[config.mk]
export PLATFORM = ihp-sg13g2
export DESIGN_NAME = seg_display_ctrl
export DESIGN_NICKNAME = d
export VERILOG_FILES = /design/src/rtl/seg_display_ctrl.sv
export SDC_FILE = /design/constraint.sdc
export NUM_CORES = 1
export LEC_CHECK = 0
export BUFFER_PORTS_ARGS = -buffer_cell sg13g2_buf_4
export CAP_MARGIN = 5
export CORE_AREA = 18 18 194 197
export CTS_CLUSTER_DIAMETER = 30
export DETAILED_ROUTE_END_ITERATION = 10
export DIE_AREA = 0 0 212 215
export GPL_ROUTABILITY_DRIVEN = 0
export PLACE_DENSITY_LB_ADDON = 0.12
export SLEW_MARGIN = 5
export SYNTH_ARGS = -nofsm -noshare
export SYNTH_HDL_FRONTEND = slang
export SYNTH_SLANG_ARGS = --single-unit
[constraint.sdc]
create_clock -name clk -period 1.29 [get_ports clk]
set_clock_uncertainty 0.2 [all_clocks]
set_input_delay 0.3225 -clock clk [delete_from_list [all_inputs] [get_ports clk]]
set_output_delay 0.3225 -clock clk [all_outputs]
set_load 0.01 [all_outputs]
[src/rtl/seg_display_ctrl.sv]
// 5-digit seven-segment controller: iterative double-dabble BCD, active-low segs.
// Define SEG_LEADING_ZERO_BLANK_EN to blank leading zero digits.
module seg_display_ctrl #(
    parameter int DATA_W = 32,
    parameter int DIGITS = 5,
    parameter int BCD_W  = 40
) (
    input  logic                clk,
    input  logic                reset,
    input  logic                wr_en,
    input  logic [DATA_W-1:0]   wr_data,
    output logic                busy,
    output logic                overflow,
    output logic [7*DIGITS-1:0] segs
);

    localparam int CNT_W = $clog2(DATA_W);
    localparam int NIBS  = BCD_W / 4;

    typedef enum logic [1:0] {
        IDLE,
        SHIFT,
        LOAD
    } state_t;

    state_t state;
    state_t state_nxt;

    logic [CNT_W-1:0]    cnt;
    logic [DATA_W-1:0]   sr;
    logic [DATA_W-1:0]   sr_sh;
    logic [DATA_W-1:0]   pend_data;
    logic                pend_v;
    logic [BCD_W-1:0]    bcd;
    logic [BCD_W-1:0]    bcd_adj;
    logic [BCD_W-1:0]    bcd_sh;
    logic [DIGITS-1:0]   dig_on;
    logic [7*DIGITS-1:0] segs_nxt;
    logic                last_shift;

    function automatic logic [6:0] decode(input logic [3:0] n);
        logic [6:0] p;
        case (n)
            4'd0:    p = 7'b1000000;
            4'd1:    p = 7'b1111001;
            4'd2:    p = 7'b0100100;
            4'd3:    p = 7'b0110000;
            4'd4:    p = 7'b0011001;
            4'd5:    p = 7'b0010010;
            4'd6:    p = 7'b0000010;
            4'd7:    p = 7'b1111000;
            4'd8:    p = 7'b0000000;
            4'd9:    p = 7'b0010000;
            default: p = 7'b1111111;
        endcase
        return p;
    endfunction

    assign busy       = (state != IDLE);
    assign last_shift = (cnt == CNT_W'(DATA_W - 1));

    always_ff @(posedge clk) begin
        if (reset) begin
            state <= IDLE;
        end else begin
            state <= state_nxt;
        end
    end

    always_comb begin
        state_nxt = state;
        case (state)
            IDLE: begin
                if (wr_en || pend_v) begin
                    state_nxt = SHIFT;
                end
            end
            SHIFT: begin
                if (last_shift) begin
                    state_nxt = LOAD;
                end
            end
            LOAD:    state_nxt = IDLE;
            default: state_nxt = IDLE;
        endcase
    end

    // Add-3 correction on every nibble, then one combined left shift.
    always_comb begin
        bcd_adj = bcd;
        for (int i = 0; i < NIBS; i++) begin
            if (bcd[4*i +: 4] >= 4'd5) begin
                bcd_adj[4*i +: 4] = bcd[4*i +: 4] + 4'd3;
            end
        end
    end

    assign {bcd_sh, sr_sh} = {bcd_adj, sr} << 1;

    always_comb begin
        dig_on = '1;
`ifdef SEG_LEADING_ZERO_BLANK_EN
        begin
            logic seen;
            seen = 1'b0;
            for (int i = DIGITS - 1; i >= 1; i--) begin
                if (bcd[4*i +: 4] != 4'd0) begin
                    seen = 1'b1;
                end
                dig_on[i] = seen;
            end
        end
`endif
    end

    always_comb begin
        segs_nxt = '1;
        for (int i = 0; i < DIGITS; i++) begin
            if (dig_on[i]) begin
                segs_nxt[7*i +: 7] = decode(bcd[4*i +: 4]);
            end
        end
    end

    always_ff @(posedge clk) begin
        if (reset) begin
            cnt       <= '0;
            sr        <= '0;
            bcd       <= '0;
            pend_v    <= 1'b0;
            pend_data <= '0;
            segs      <= '1;
            overflow  <= 1'b0;
        end else begin
            // Writes arriving mid-conversion park in the pending slot.
            if (wr_en && state != IDLE) begin
                pend_v    <= 1'b1;
                pend_data <= wr_data;
            end
            case (state)
                IDLE: begin
                    if (wr_en) begin
                        sr     <= wr_data;
                        bcd    <= '0;
                        cnt    <= '0;
                        pend_v <= 1'b0;
                    end else if (pend_v) begin
                        sr     <= pend_data;
                        bcd    <= '0;
                        cnt    <= '0;
                        pend_v <= 1'b0;
                    end
                end
                SHIFT: begin
                    bcd <= bcd_sh;
                    sr  <= sr_sh;
                    cnt <= cnt + 1'b1;
                end
                LOAD: begin
                    segs     <= segs_nxt;
                    overflow <= |bcd[BCD_W-1:4*DIGITS];
                end
                default: ;
            endcase
        end
    end

endmodule

Yosys cells after proc, flatten, opt, wreduce, memory -nomap -nowiden

Memories as Yosys holds them, arrays and structs flattened. A register that Yosys moved wholly into a read port is not among the register bits.
Cells that the tools add are included.

Bits in registers: 113
Latch bits: 0
RAM bits: 0
Memory bits (read-only): 560
Bits of input ports: 35
Output and inout bits: 37
Word-level logic and storage cells: 73
Memories kept: 5

$add $sub $neg: 11
Multiply operators: 0
Div/mod/pow operators: 0
Magnitude comparators: 10
Equal/unequal tests: 6
Shifts and indexed selects: 0
Muxes and demuxes: 26
Bitwise gates (word level): 0
Reductions and logical operators: 8

Memory list:

| memory          | words | bits a word | rd ports | clocked after Yosys merged registers in | write ports | RTL line | RTL |
|---|---|---|---|---|---|---|---|
| (no name shown) | 16    | 7           | 1        | 1                                       | 0           | 43       | `case (n)` |
| (no name shown) | 16    | 7           | 1        | 1                                       | 0           | 43       |  |
| (no name shown) | 16    | 7           | 1        | 1                                       | 0           | 43       |  |
| (no name shown) | 16    | 7           | 1        | 1                                       | 0           | 43       |  |
| (no name shown) | 16    | 7           | 1        | 1                                       | 0           | 43       |  |

Operators by type and width:

| operator                                                                            | number |
|---|---|
| 40-bit two-way mux                                                                  | 2 |
| 40-bit one-hot mux with 2 select lines                                              | 1 |
| 32-bit two-way mux                                                                  | 2 |
| 32-bit one-hot mux with 2 select lines                                              | 1 |
| 4-bit by 3-bit greater-or-equal comparator with 1-bit output, second input constant | 10 |
| 4-bit by 2-bit adder with 4-bit output, second input constant                       | 9 |
| 4-bit two-way mux                                                                   | 9 |
| 20-bit OR reduction                                                                 | 1 |
| 5-bit two-way mux                                                                   | 2 |
| 5-bit one-hot mux with 2 select lines                                               | 1 |
| 5-bit by 1-bit adder with 5-bit output, second input constant                       | 1 |
| 5-bit == test, second input constant                                                | 1 |
| 1-bit two-way mux                                                                   | 4 |
| 2-bit two-way mux                                                                   | 2 |
| 2-bit inequality test, second input constant                                        | 2 |
| 2-bit one-hot mux with 2 select lines                                               | 1 |
| 2-bit AND reduction                                                                 | 2 |
| 2-bit nonzero test                                                                  | 2 |
| 3-bit by 2-bit adder with 3-bit output, second input constant                       | 1 |
| 3-bit two-way mux                                                                   | 1 |
| 3-bit inequality test, second input constant                                        | 1 |
| 2-bit by 1-bit == test with 1-bit output, second input constant                     | 1 |
| 2-bit == test, second input constant                                                | 1 |
| 2-bit zero test                                                                     | 1 |
| other kinds (2)                                                                     | 2 |

Logic depth before layout (Yosys ltp)

Gate-level depths: netlist of the first run.

Depth in word-level cells: 6
Gate-level depth with buffers: 7
Gate-level depth less buffers: 4

Worst setup path before layout of the first run

OpenSTA, ideal clock, no wires.

Path kind: in2reg
Start point: in wr_en
End point: reg sr[31]
Library setup time: 0.128 ns
Arrival time: 0.931 ns
Required time: 0.962 ns
Setup slack: 0.031 ns
Stages: 7
Path buffers: 3
Path through: buf_16 or3_1 a21oi_2 buf_8 buf_8 a22oi_1 o21ai_1

Word-level cells in the longest chain between the ends: 2
Elaborated cells between the ends (all ways): 4
Those cells by class: 1 x eq/ne; 2 x mux; 1 x reduce/logical

RTL lines:

| what                                                                          | RTL line | RTL |
|---|---|---|
| from (decl)                                                                   | 10       | `input logic wr_en,` |
| 32-bit two-way mux or 3-bit inequality test (tied branches)                   | n/a      |  |
| 32-bit one-hot mux with 2 select lines or 2-bit AND reduction (tied branches) | n/a      |  |
| to (signal assigned)                                                          | 143      | `sr <= wr_data;` |
| to (signal assigned)                                                          | 148      | `sr <= pend_data;` |
| to (signal assigned)                                                          | 156      | `sr <= sr_sh;` |
| to (decl)                                                                     | 30       | `logic [DATA_W-1:0] sr;` |

Parallel ways exist; a longest one is shown, timed or not.
A chain may end at the register's enable or synchronous reset.

Final worst setup path of the first run

Start point: reg state[0]
End point: out busy

Word-level cells in the longest chain between the ends: 1

RTL lines:

| what                   | RTL line | RTL |
|---|---|---|
| from (decl)            | 26       | `state_t state;` |
| from (signal assigned) | 66       | `state <= state_nxt;` |
| 2-bit nonzero test     | 59       | `assign busy = (state != IDLE);` |
| to (decl)              | 12       | `output logic busy,` |

Every way passes these cells.

==> run_summary.xml, run 1 <==
<?xml version="1.0" encoding="UTF-8"?>
<metrics>
  <group name="pwr">
    <metric name="static-leakage-power" unit="nW">856</metric>
    <metric name="p_per_area" unit="mW/mm2">614</metric>
    <metric name="post-layout-total-power" unit="W">0.0123</metric>
    <metric name="vdd_ir_drop_max" unit="uV">9170</metric>
  </group>
  <group name="setup_path">
    <metric name="end_kind" unit="">output pin</metric>
    <metric name="max_stage_delay" unit="ns">0.20</metric>
    <metric name="reg2reg_slack" unit="ns">-0.07</metric>
    <metric name="regToRegEndpoint" unit="">bcd[19]</metric>
    <metric name="worst_r2r_path_depth" unit="">8</metric>
    <metric name="worstReg2RegStart" unit="">state[0]</metric>
    <metric name="worst-setup-path-type" unit="">reg -&gt; out</metric>
    <metric name="crit_arrival" unit="ns">0.84</metric>
    <metric name="crit_fanout" unit="">2</metric>
    <metric name="setup_crit_start_kind" unit="">flop</metric>
    <metric name="worstPathCellList" unit="">buf_8, nor2_2, inv_2, buf_4</metric>
    <metric name="cp_slowest_cell" unit="">dfrbpq_2</metric>
    <metric name="timing.critical_path.required" unit="ns">0.77</metric>
  </group>
  <group name="die">
    <metric name="std_cell_rows" unit="">47</metric>
    <metric name="die_area" unit="mm2">0.0456</metric>
    <metric name="floorplan.die.height" unit="um">215</metric>
    <metric name="initial_core_util" unit="%">46.1</metric>
    <metric name="num_tap_cells" unit="">0</metric>
    <metric name="core-area" unit="mm2">0.0312</metric>
    <metric name="ios" unit="">72</metric>
    <metric name="die_w" unit="um">212</metric>
  </group>
  <group name="drt">
    <metric name="via_count" unit="">6901</metric>
    <metric name="dr.first_iter.drc_count" unit="">247</metric>
    <metric name="detail_route.drc_violations" unit="">0</metric>
    <metric name="drt-pass1-iter-count" unit="">4</metric>
    <metric name="via_density" unit="">5.37</metric>
    <metric name="post_drt_wl_per_cell" unit="um">20.5</metric>
    <metric name="route.antenna.remaining_nets" unit="">0</metric>
    <metric name="route.final.wire_length" unit="mm">26.4</metric>
  </group>
  <group name="sta">
    <metric name="layout_min_cycle_time" unit="ns">1.36</metric>
    <metric name="worst-slew-pin-transition" unit="ns">0.247</metric>
    <metric name="final-setup-viol-count" unit="">71</metric>
    <metric name="timing.final.crit_share" unit="%">106</metric>
    <metric name="final_hold_viol_count" unit="">0</metric>
    <metric name="rsz0062_at_grt" unit="">true</metric>
    <metric name="finalMaxSlewViolations" unit="">0</metric>
    <metric name="final_critical_path_setup_slack" unit="ns">-0.0728</metric>
    <metric name="slew_headroom" unit="%">90.2</metric>
    <metric name="max_freq" unit="MHz">734</metric>
    <metric name="drv_fanout" unit="">1</metric>
    <metric name="hold_slack" unit="ns">0.0852</metric>
  </group>
  <group name="synthesis">
    <metric name="yosysUniqueCellTypes" unit="">33</metric>
    <metric name="yosys_warnings" unit="">1</metric>
    <metric name="syn_inst" unit="">897</metric>
    <metric name="synth.ff_latch_count" unit="">148</metric>
    <metric name="ys_seq_area_share" unit="%">50.4</metric>
    <metric name="syn-mean-instance-area" unit="um2">16.0</metric>
    <metric name="synthesis.area" unit="mm2">0.0144</metric>
  </group>
  <group name="layout">
    <metric name="final_common_cell" unit="">tiehi</metric>
    <metric name="syn2layout_area_growth" unit="%">39.2</metric>
    <metric name="layout.cells.most_common_list" unit="">148 x tiehi, 145 x dfrbpq_1, 129 x o21ai_1</metric>
    <metric name="post_route_cell_area" unit="mm2">0.0200</metric>
    <metric name="nets" unit="">1310</metric>
    <metric name="final_layout_size_suffix_gt1_share" unit="%">20.4</metric>
    <metric name="number_of_antenna_cells_inserted" unit="">0</metric>
  </group>
  <group name="global_routing">
    <metric name="antenna_found_initial" unit="">0</metric>
    <metric name="grt_util_all_layers" unit="%">7.74</metric>
    <metric name="grt_first_pass_wirelength" unit="mm">42.2</metric>
    <metric name="grt_max_degree" unit="">17</metric>
    <metric name="gr-total-overflow" unit="">0</metric>
    <metric name="grt_pass1_vias" unit="">7022</metric>
  </group>
  <group name="job">
    <metric name="maxCapViolations" unit="">0</metric>
  </group>
  <group name="clocking">
    <metric name="h-tree-depth" unit="">5</metric>
    <metric name="insertion_delay" unit="ns">0.37</metric>
    <metric name="cts_num_sinks" unit="">148</metric>
    <metric name="cts-buffers-inserted" unit="">49</metric>
    <metric name="clkSlewWorstSetupHoldPaths" unit="ns">0.03</metric>
    <metric name="cts_tree" unit="">built</metric>
    <metric name="cts-root-buf" unit="">buf_8</metric>
    <metric name="clock_path_buffers" unit="">3</metric>
  </group>
  <group name="run_status">
    <metric name="violations" unit="">fanout limit, setup timing</metric>
    <metric name="run_status" unit="">finished with violations</metric>
  </group>
  <group name="min_path">
    <metric name="timing.hold.worst_path_depth" unit="">3</metric>
    <metric name="worst_hold_path_type" unit="">in -&gt; reg</metric>
    <metric name="min_from" unit="">reset</metric>
    <metric name="hold_path_end" unit="">cnt[2]</metric>
  </group>
  <group name="placement">
    <metric name="buffers_added_on_ports" unit="">71</metric>
    <metric name="dp.final_hpwl" unit="mm">19.0</metric>
    <metric name="placement.cell_area" unit="mm2">0.0170</metric>
  </group>
</metrics>
==> layer usage <==
| layer | up-vias | track usage, % | wire, um |
|---|---|---|---|
| Metal2 | 3010 | 19.7 | 14500 |
| Metal3 | 82 | 12.2 | 11400 |
| Metal4 | 2 | 0 | 549 |
| Metal5 | - | 0 | 6 |
| Metal1 | 3807 | - | - |
==> synth_stat cells, drive strengths merged <==
library cell | count | share of area, %
nor2b | 10 | 0.63
or3 | 2 | 0.18
xor2 | 4 | 0.40
and3 | 6 | 0.53
a22oi | 57 | 4.3
nor4 | 7 | 0.61
inv | 54 | 2.0
a21oi | 81 | 5.1
or2 | 14 | 0.88
nand3 | 18 | 1.1
xnor2 | 7 | 0.71
dfrbpq | 148 | 50
nand2b | 27 | 1.7
nor2 | 60 | 3.1
nor3 | 10 | 0.63
nand2 | 111 | 5.6
and2 | 14 | 0.88
nand4 | 9 | 0.68
a221oi | 2 | 0.20
tiehi | 1 | 0.050
a21o | 14 | 1.2
o21ai | 129 | 8.1
nand3b | 1 | 0.088
buf | 80 | 6.7
mux2 | 31 | 3.9
==> area by class of cell <==
| class | instances | area [um2] |
|---|---|---|
| Clock buffer | 49 | 1500 |
| Clock inverter | 12 | 65.3 |
| Sequential cell | 148 | 7260 |
| Fill cell | 1574 | 11200 |
| Timing Repair Buffer | 260 | 3760 |
| Multi-Input combinational cell | 614 | 6060 |
| Inverter | 54 | 296 |
| Tie cell | 148 | 1070 |
==> repair_timing <==
action,CTS,global route
gates resized for setup,6,96
endpoints found under the setup margin,52,130
hold endpoints to repair,32,0
gates cloned,0,0
pin swaps,1,77
hold buffers,32,0
setup buffers,6,19
==> worst max path at each step <==
stage / startpoint / to
after global routing: state[0] / busy
final: state[0] / busy
after global placement: wr_en / bcd[20]
after detailed placement: wr_en / sr[27]
after CTS: state[0] / busy
after floorplan: wr_en / sr[31]
==> critical path: cells and delay by family, from the launching register on <==
kind,cells,cell delay [ns]
simple gates,1,0.08
flops,1,0.20
buf+inv,3,0.19
==> flip-flops by register name (all words and copies together) (netlist names) <==
name       cells
bcd           40
segs          35
pend_data     32
sr            32
cnt            5
state          2
overflow       1
pend_v         1
==> logic make-up (layout without fill, tap and decap cells) <==
group / count (synthesis) / after routing / share of synthesized area (%)
AO/OA/AOI/OAI: 283 / 283 / 19.0
XOR/XNOR: 11 / 11 / 1.11
buffers and inverters: 134 / 375 / 8.76
flip-flops: 148 / 148 / 50.4
multiplexers: 31 / 31 / 3.91
other: 1 / 148 / 0.0505
AND/OR/NAND/NOR: 289 / 289 / 16.7
==> where the power goes <==
part           internal (W)  switching, W  total, W
combinational      0.000402      0.000324  0.000726
sequential          0.00619     0.0000368   0.00623
clock               0.00370       0.00164   0.00534
total                0.0103       0.00200    0.0123
==> through the flow <==
step / util [%] / setup TNS (ns) / std cells / worst slack, ns
4_1_cts: 61.6 / -3.47 / 1266 / -0.128
3_3_place_gp: 54.6 / -3.44 / 1167 / -0.0593
6_report: 64.1 / -3.27 / 1285 / -0.0728
3_5_place_dp: 54.6 / -5.37 / 1167 / -0.0940
5_1_grt: 64.1 / -8.49 / 1285 / -0.156
2_1_floorplan: - / 0 / 1044 / 0.0308
(Power assumes the default switching activity.)
==> inputs of run 2 (changes only) <==
==> constraint.sdc (replaced) <==
create_clock -name clk -period 1.29 [get_ports clk]
set_clock_uncertainty 0.2 [all_clocks]
set_input_delay 0.129 -clock clk [delete_from_list [all_inputs] [get_ports clk]]
set_output_delay 0.129 -clock clk [all_outputs]
set_load 0.01 [all_outputs]
==> run 2 against run 1 <==
The flow finishes with violations (fanout limit). Die area stayed put. Power decreased by 1.4%. Critical path depth increased by 1. Non-clock buffer count decreased by 24. Cell area down 5.4%. Combinational power is 20% lower. First-iteration DRC count grew 6.5%. Setup slack gained 0.12 ns. Flip-flop and latch count unchanged. Hold slack gained 0.0033 ns. Sequential share of layout area grew 2.1 points. Via count fell by 1.1%. Largest cell class unchanged. Largest power group unchanged.
==> run_summary.xml, run 2 (synthesis gave the netlist of run 1 again) <==
<?xml version="1.0" encoding="UTF-8"?>
<metrics>
  <group name="layout">
    <metric name="final_layout_size_suffix_gt1_share" unit="%">14.0</metric>
    <metric name="area_of_the_multi_input_gates" unit="mm2">0.00586</metric>
    <metric name="nets" unit="">1286</metric>
    <metric name="flip_flop_count_of_the_largest_register_all_copies_and_words_added" unit="">40</metric>
    <metric name="layout.filler_cells" unit="">1676</metric>
    <metric name="largest_register" unit="">bcd</metric>
    <metric name="final_common_cell" unit="">tiehi</metric>
    <metric name="largest_registers" unit="">bcd (40), segs (35)</metric>
    <metric name="postLayoutCoreUtil" unit="%">60.7</metric>
    <metric name="final_cells" unit="">1261</metric>
    <metric name="number_of_antenna_cells_inserted" unit="">0</metric>
    <metric name="syn2layout_area_growth" unit="%">31.7</metric>
    <metric name="layout.cells.most_common_list" unit="">148 x tiehi, 146 x dfrbpq_1, 129 x o21ai_1</metric>
    <metric name="storage_cell_area" unit="mm2">0.00725</metric>
  </group>
  <group name="placement">
    <metric name="pre_cts_slack" unit="ns">0.0272</metric>
    <metric name="dp.final_hpwl" unit="mm">18.7</metric>
    <metric name="buffers_added_on_ports" unit="">71</metric>
    <metric name="dpl.cell_count" unit="">1160</metric>
  </group>
  <group name="setup_path">
    <metric name="worstPathCellList" unit="">buf_8, nor2_2, buf_2, inv_2, buf_4</metric>
    <metric name="end_kind" unit="">output pin</metric>
    <metric name="worst-path-buf-inv" unit="">4</metric>
    <metric name="cp_slowest_cell" unit="">dfrbpq_2</metric>
    <metric name="timing.critical_path.max_delay_family" unit="">buffers and inverters</metric>
    <metric name="worst-setup-path-type" unit="">reg -&gt; out</metric>
    <metric name="timing.critical_path.required" unit="ns">0.96</metric>
    <metric name="crit_fanout" unit="">5</metric>
    <metric name="crit_arrival" unit="ns">0.91</metric>
    <metric name="setup_crit_start_kind" unit="">flop</metric>
    <metric name="max_stage_delay" unit="ns">0.20</metric>
  </group>
  <group name="sta">
    <metric name="drv_fanout" unit="">1</metric>
    <metric name="max_freq" unit="MHz">804</metric>
    <metric name="timing.final.crit_share" unit="%">96.4</metric>
    <metric name="layout_min_cycle_time" unit="ns">1.24</metric>
    <metric name="worst-slew-pin-transition" unit="ns">0.240</metric>
    <metric name="final-setup-viol-count" unit="">0</metric>
    <metric name="final_critical_path_setup_slack" unit="ns">0.0464</metric>
    <metric name="rsz0062_at_grt" unit="">true</metric>
    <metric name="fin_tns_setup" unit="ns">0</metric>
    <metric name="finalMaxSlewViolations" unit="">0</metric>
    <metric name="hold_slack" unit="ns">0.0885</metric>
    <metric name="final_hold_viol_count" unit="">0</metric>
    <metric name="slew_headroom" unit="%">90.4</metric>
  </group>
  <group name="global_routing">
    <metric name="antenna_found_initial" unit="">0</metric>
    <metric name="grt_first_pass_wirelength" unit="mm">41.2</metric>
    <metric name="gr-total-overflow" unit="">0</metric>
    <metric name="grt_util_all_layers" unit="%">7.53</metric>
    <metric name="grt_pass1_vias" unit="">6958</metric>
    <metric name="grt_max_degree" unit="">17</metric>
  </group>
  <group name="drt">
    <metric name="wl_metal3" unit="mm">11.3</metric>
    <metric name="via_count" unit="">6827</metric>
    <metric name="via_density" unit="">5.41</metric>
    <metric name="dr.first_iter.drc_count" unit="">263</metric>
    <metric name="post_drt_wl_per_cell" unit="um">20.1</metric>
    <metric name="drt-pass1-iter-count" unit="">4</metric>
    <metric name="route.antenna.remaining_nets" unit="">0</metric>
    <metric name="detail_route.drc_violations" unit="">0</metric>
    <metric name="dr_wl_metal4" unit="um">400</metric>
    <metric name="route.final.wire_length" unit="mm">25.4</metric>
    <metric name="drt-metal2-wl" unit="mm">13.7</metric>
  </group>
  <group name="die">
    <metric name="floorplan.die.height" unit="um">215</metric>
    <metric name="die_w" unit="um">212</metric>
    <metric name="core-area" unit="mm2">0.0312</metric>
    <metric name="initial_core_util" unit="%">46.1</metric>
    <metric name="die_area" unit="mm2">0.0456</metric>
    <metric name="num_tap_cells" unit="">0</metric>
    <metric name="ios" unit="">72</metric>
    <metric name="std_cell_rows" unit="">47</metric>
  </group>
  <group name="run_status">
    <metric name="violations" unit="">fanout limit</metric>
    <metric name="run_status" unit="">finished with violations</metric>
  </group>
  <group name="pwr">
    <metric name="p_per_area" unit="mW/mm2">640</metric>
    <metric name="static-leakage-power" unit="nW">891</metric>
    <metric name="vdd_ir_drop_max" unit="uV">12500</metric>
  </group>
  <group name="min_path">
    <metric name="worst_hold_path_type" unit="">reg -&gt; reg</metric>
  </group>
  <group name="clocking">
    <metric name="h-tree-depth" unit="">5</metric>
    <metric name="cts_num_sinks" unit="">148</metric>
    <metric name="cts-buffers-inserted" unit="">49</metric>
    <metric name="cts-root-buf" unit="">buf_8</metric>
    <metric name="clkSlewWorstSetupHoldPaths" unit="ns">0.02</metric>
    <metric name="clock_path_buffers" unit="">3</metric>
    <metric name="insertion_delay" unit="ns">0.37</metric>
    <metric name="cts_tree" unit="">built</metric>
  </group>
  <group name="job">
    <metric name="maxCapViolations" unit="">0</metric>
  </group>
</metrics>
==> run 2: changes by cell type in the layout (fill, tap and decap cells not counted), sizes merged <==
cell	previous run	this run
dlygate4sd3	32	34
buf	277	251
==> run 2: tightest hold or removal path: cells and delay by family (launching register included) <==
family / cells / cell delay (ns)
compound gates: 1 / 0.04
buf+inv: 1 / 0.03
flops: 1 / 0.18
==> run 2: repair_timing <==
action / in CTS / in global routing
endpoints found under the hold margin: 83 / 0
hold buffers: 34 / 0
setup buffers: 1 / 5
resized for setup: 6 / 16
setup endpoints to repair: 1 / 72
pin swaps: 0 / 4
==> run 2: cell type report <==
class                   instances  area share [%]
flip-flops and latches        148            38.3
inverters                      54            1.56
multi-input cells             614            31.0
clock buffers                  49            7.95
tie cells                     148            5.67
repair buffers                236            15.2
clock inverters                12           0.345
==> run 2: through the flow <==
step                      power (W)  cell area [um2]
final                        0.0121            18900
after global routing         0.0125            18900
after floorplan             0.00660            15400
after global placement      0.00676            16700
after CTS                    0.0122            18800
after detailed placement    0.00676            16700
==> run 2: metal layers <==
metal	part of all wire, %	up-vias	GRT usage (%)
Metal5	0	-	0
Metal4	1.6	0	0
Metal3	44	80	12.0
Metal2	54	2983	18.9
Metal1	-	3764	-
==> run 2: path summary, 6_finish.rpt <==
check / end / start / slack (ns) / cells past startpoint
max reg2reg: sr[27] / state[0] / 0.06 / 7
min reg2reg: segs[21] / segs[21] / 0.09 / 2
max: busy / state[0] / 0.05 / 5
min: segs[21] / segs[21] / 0.09 / 2
==> run 2: power breakdown <==
group,switching (W),total [W],internal (W)
Clock,0.00161,0.00531,0.00370
Sequential,0.0000335,0.00622,0.00619
Combinational,0.000290,0.000582,0.000291
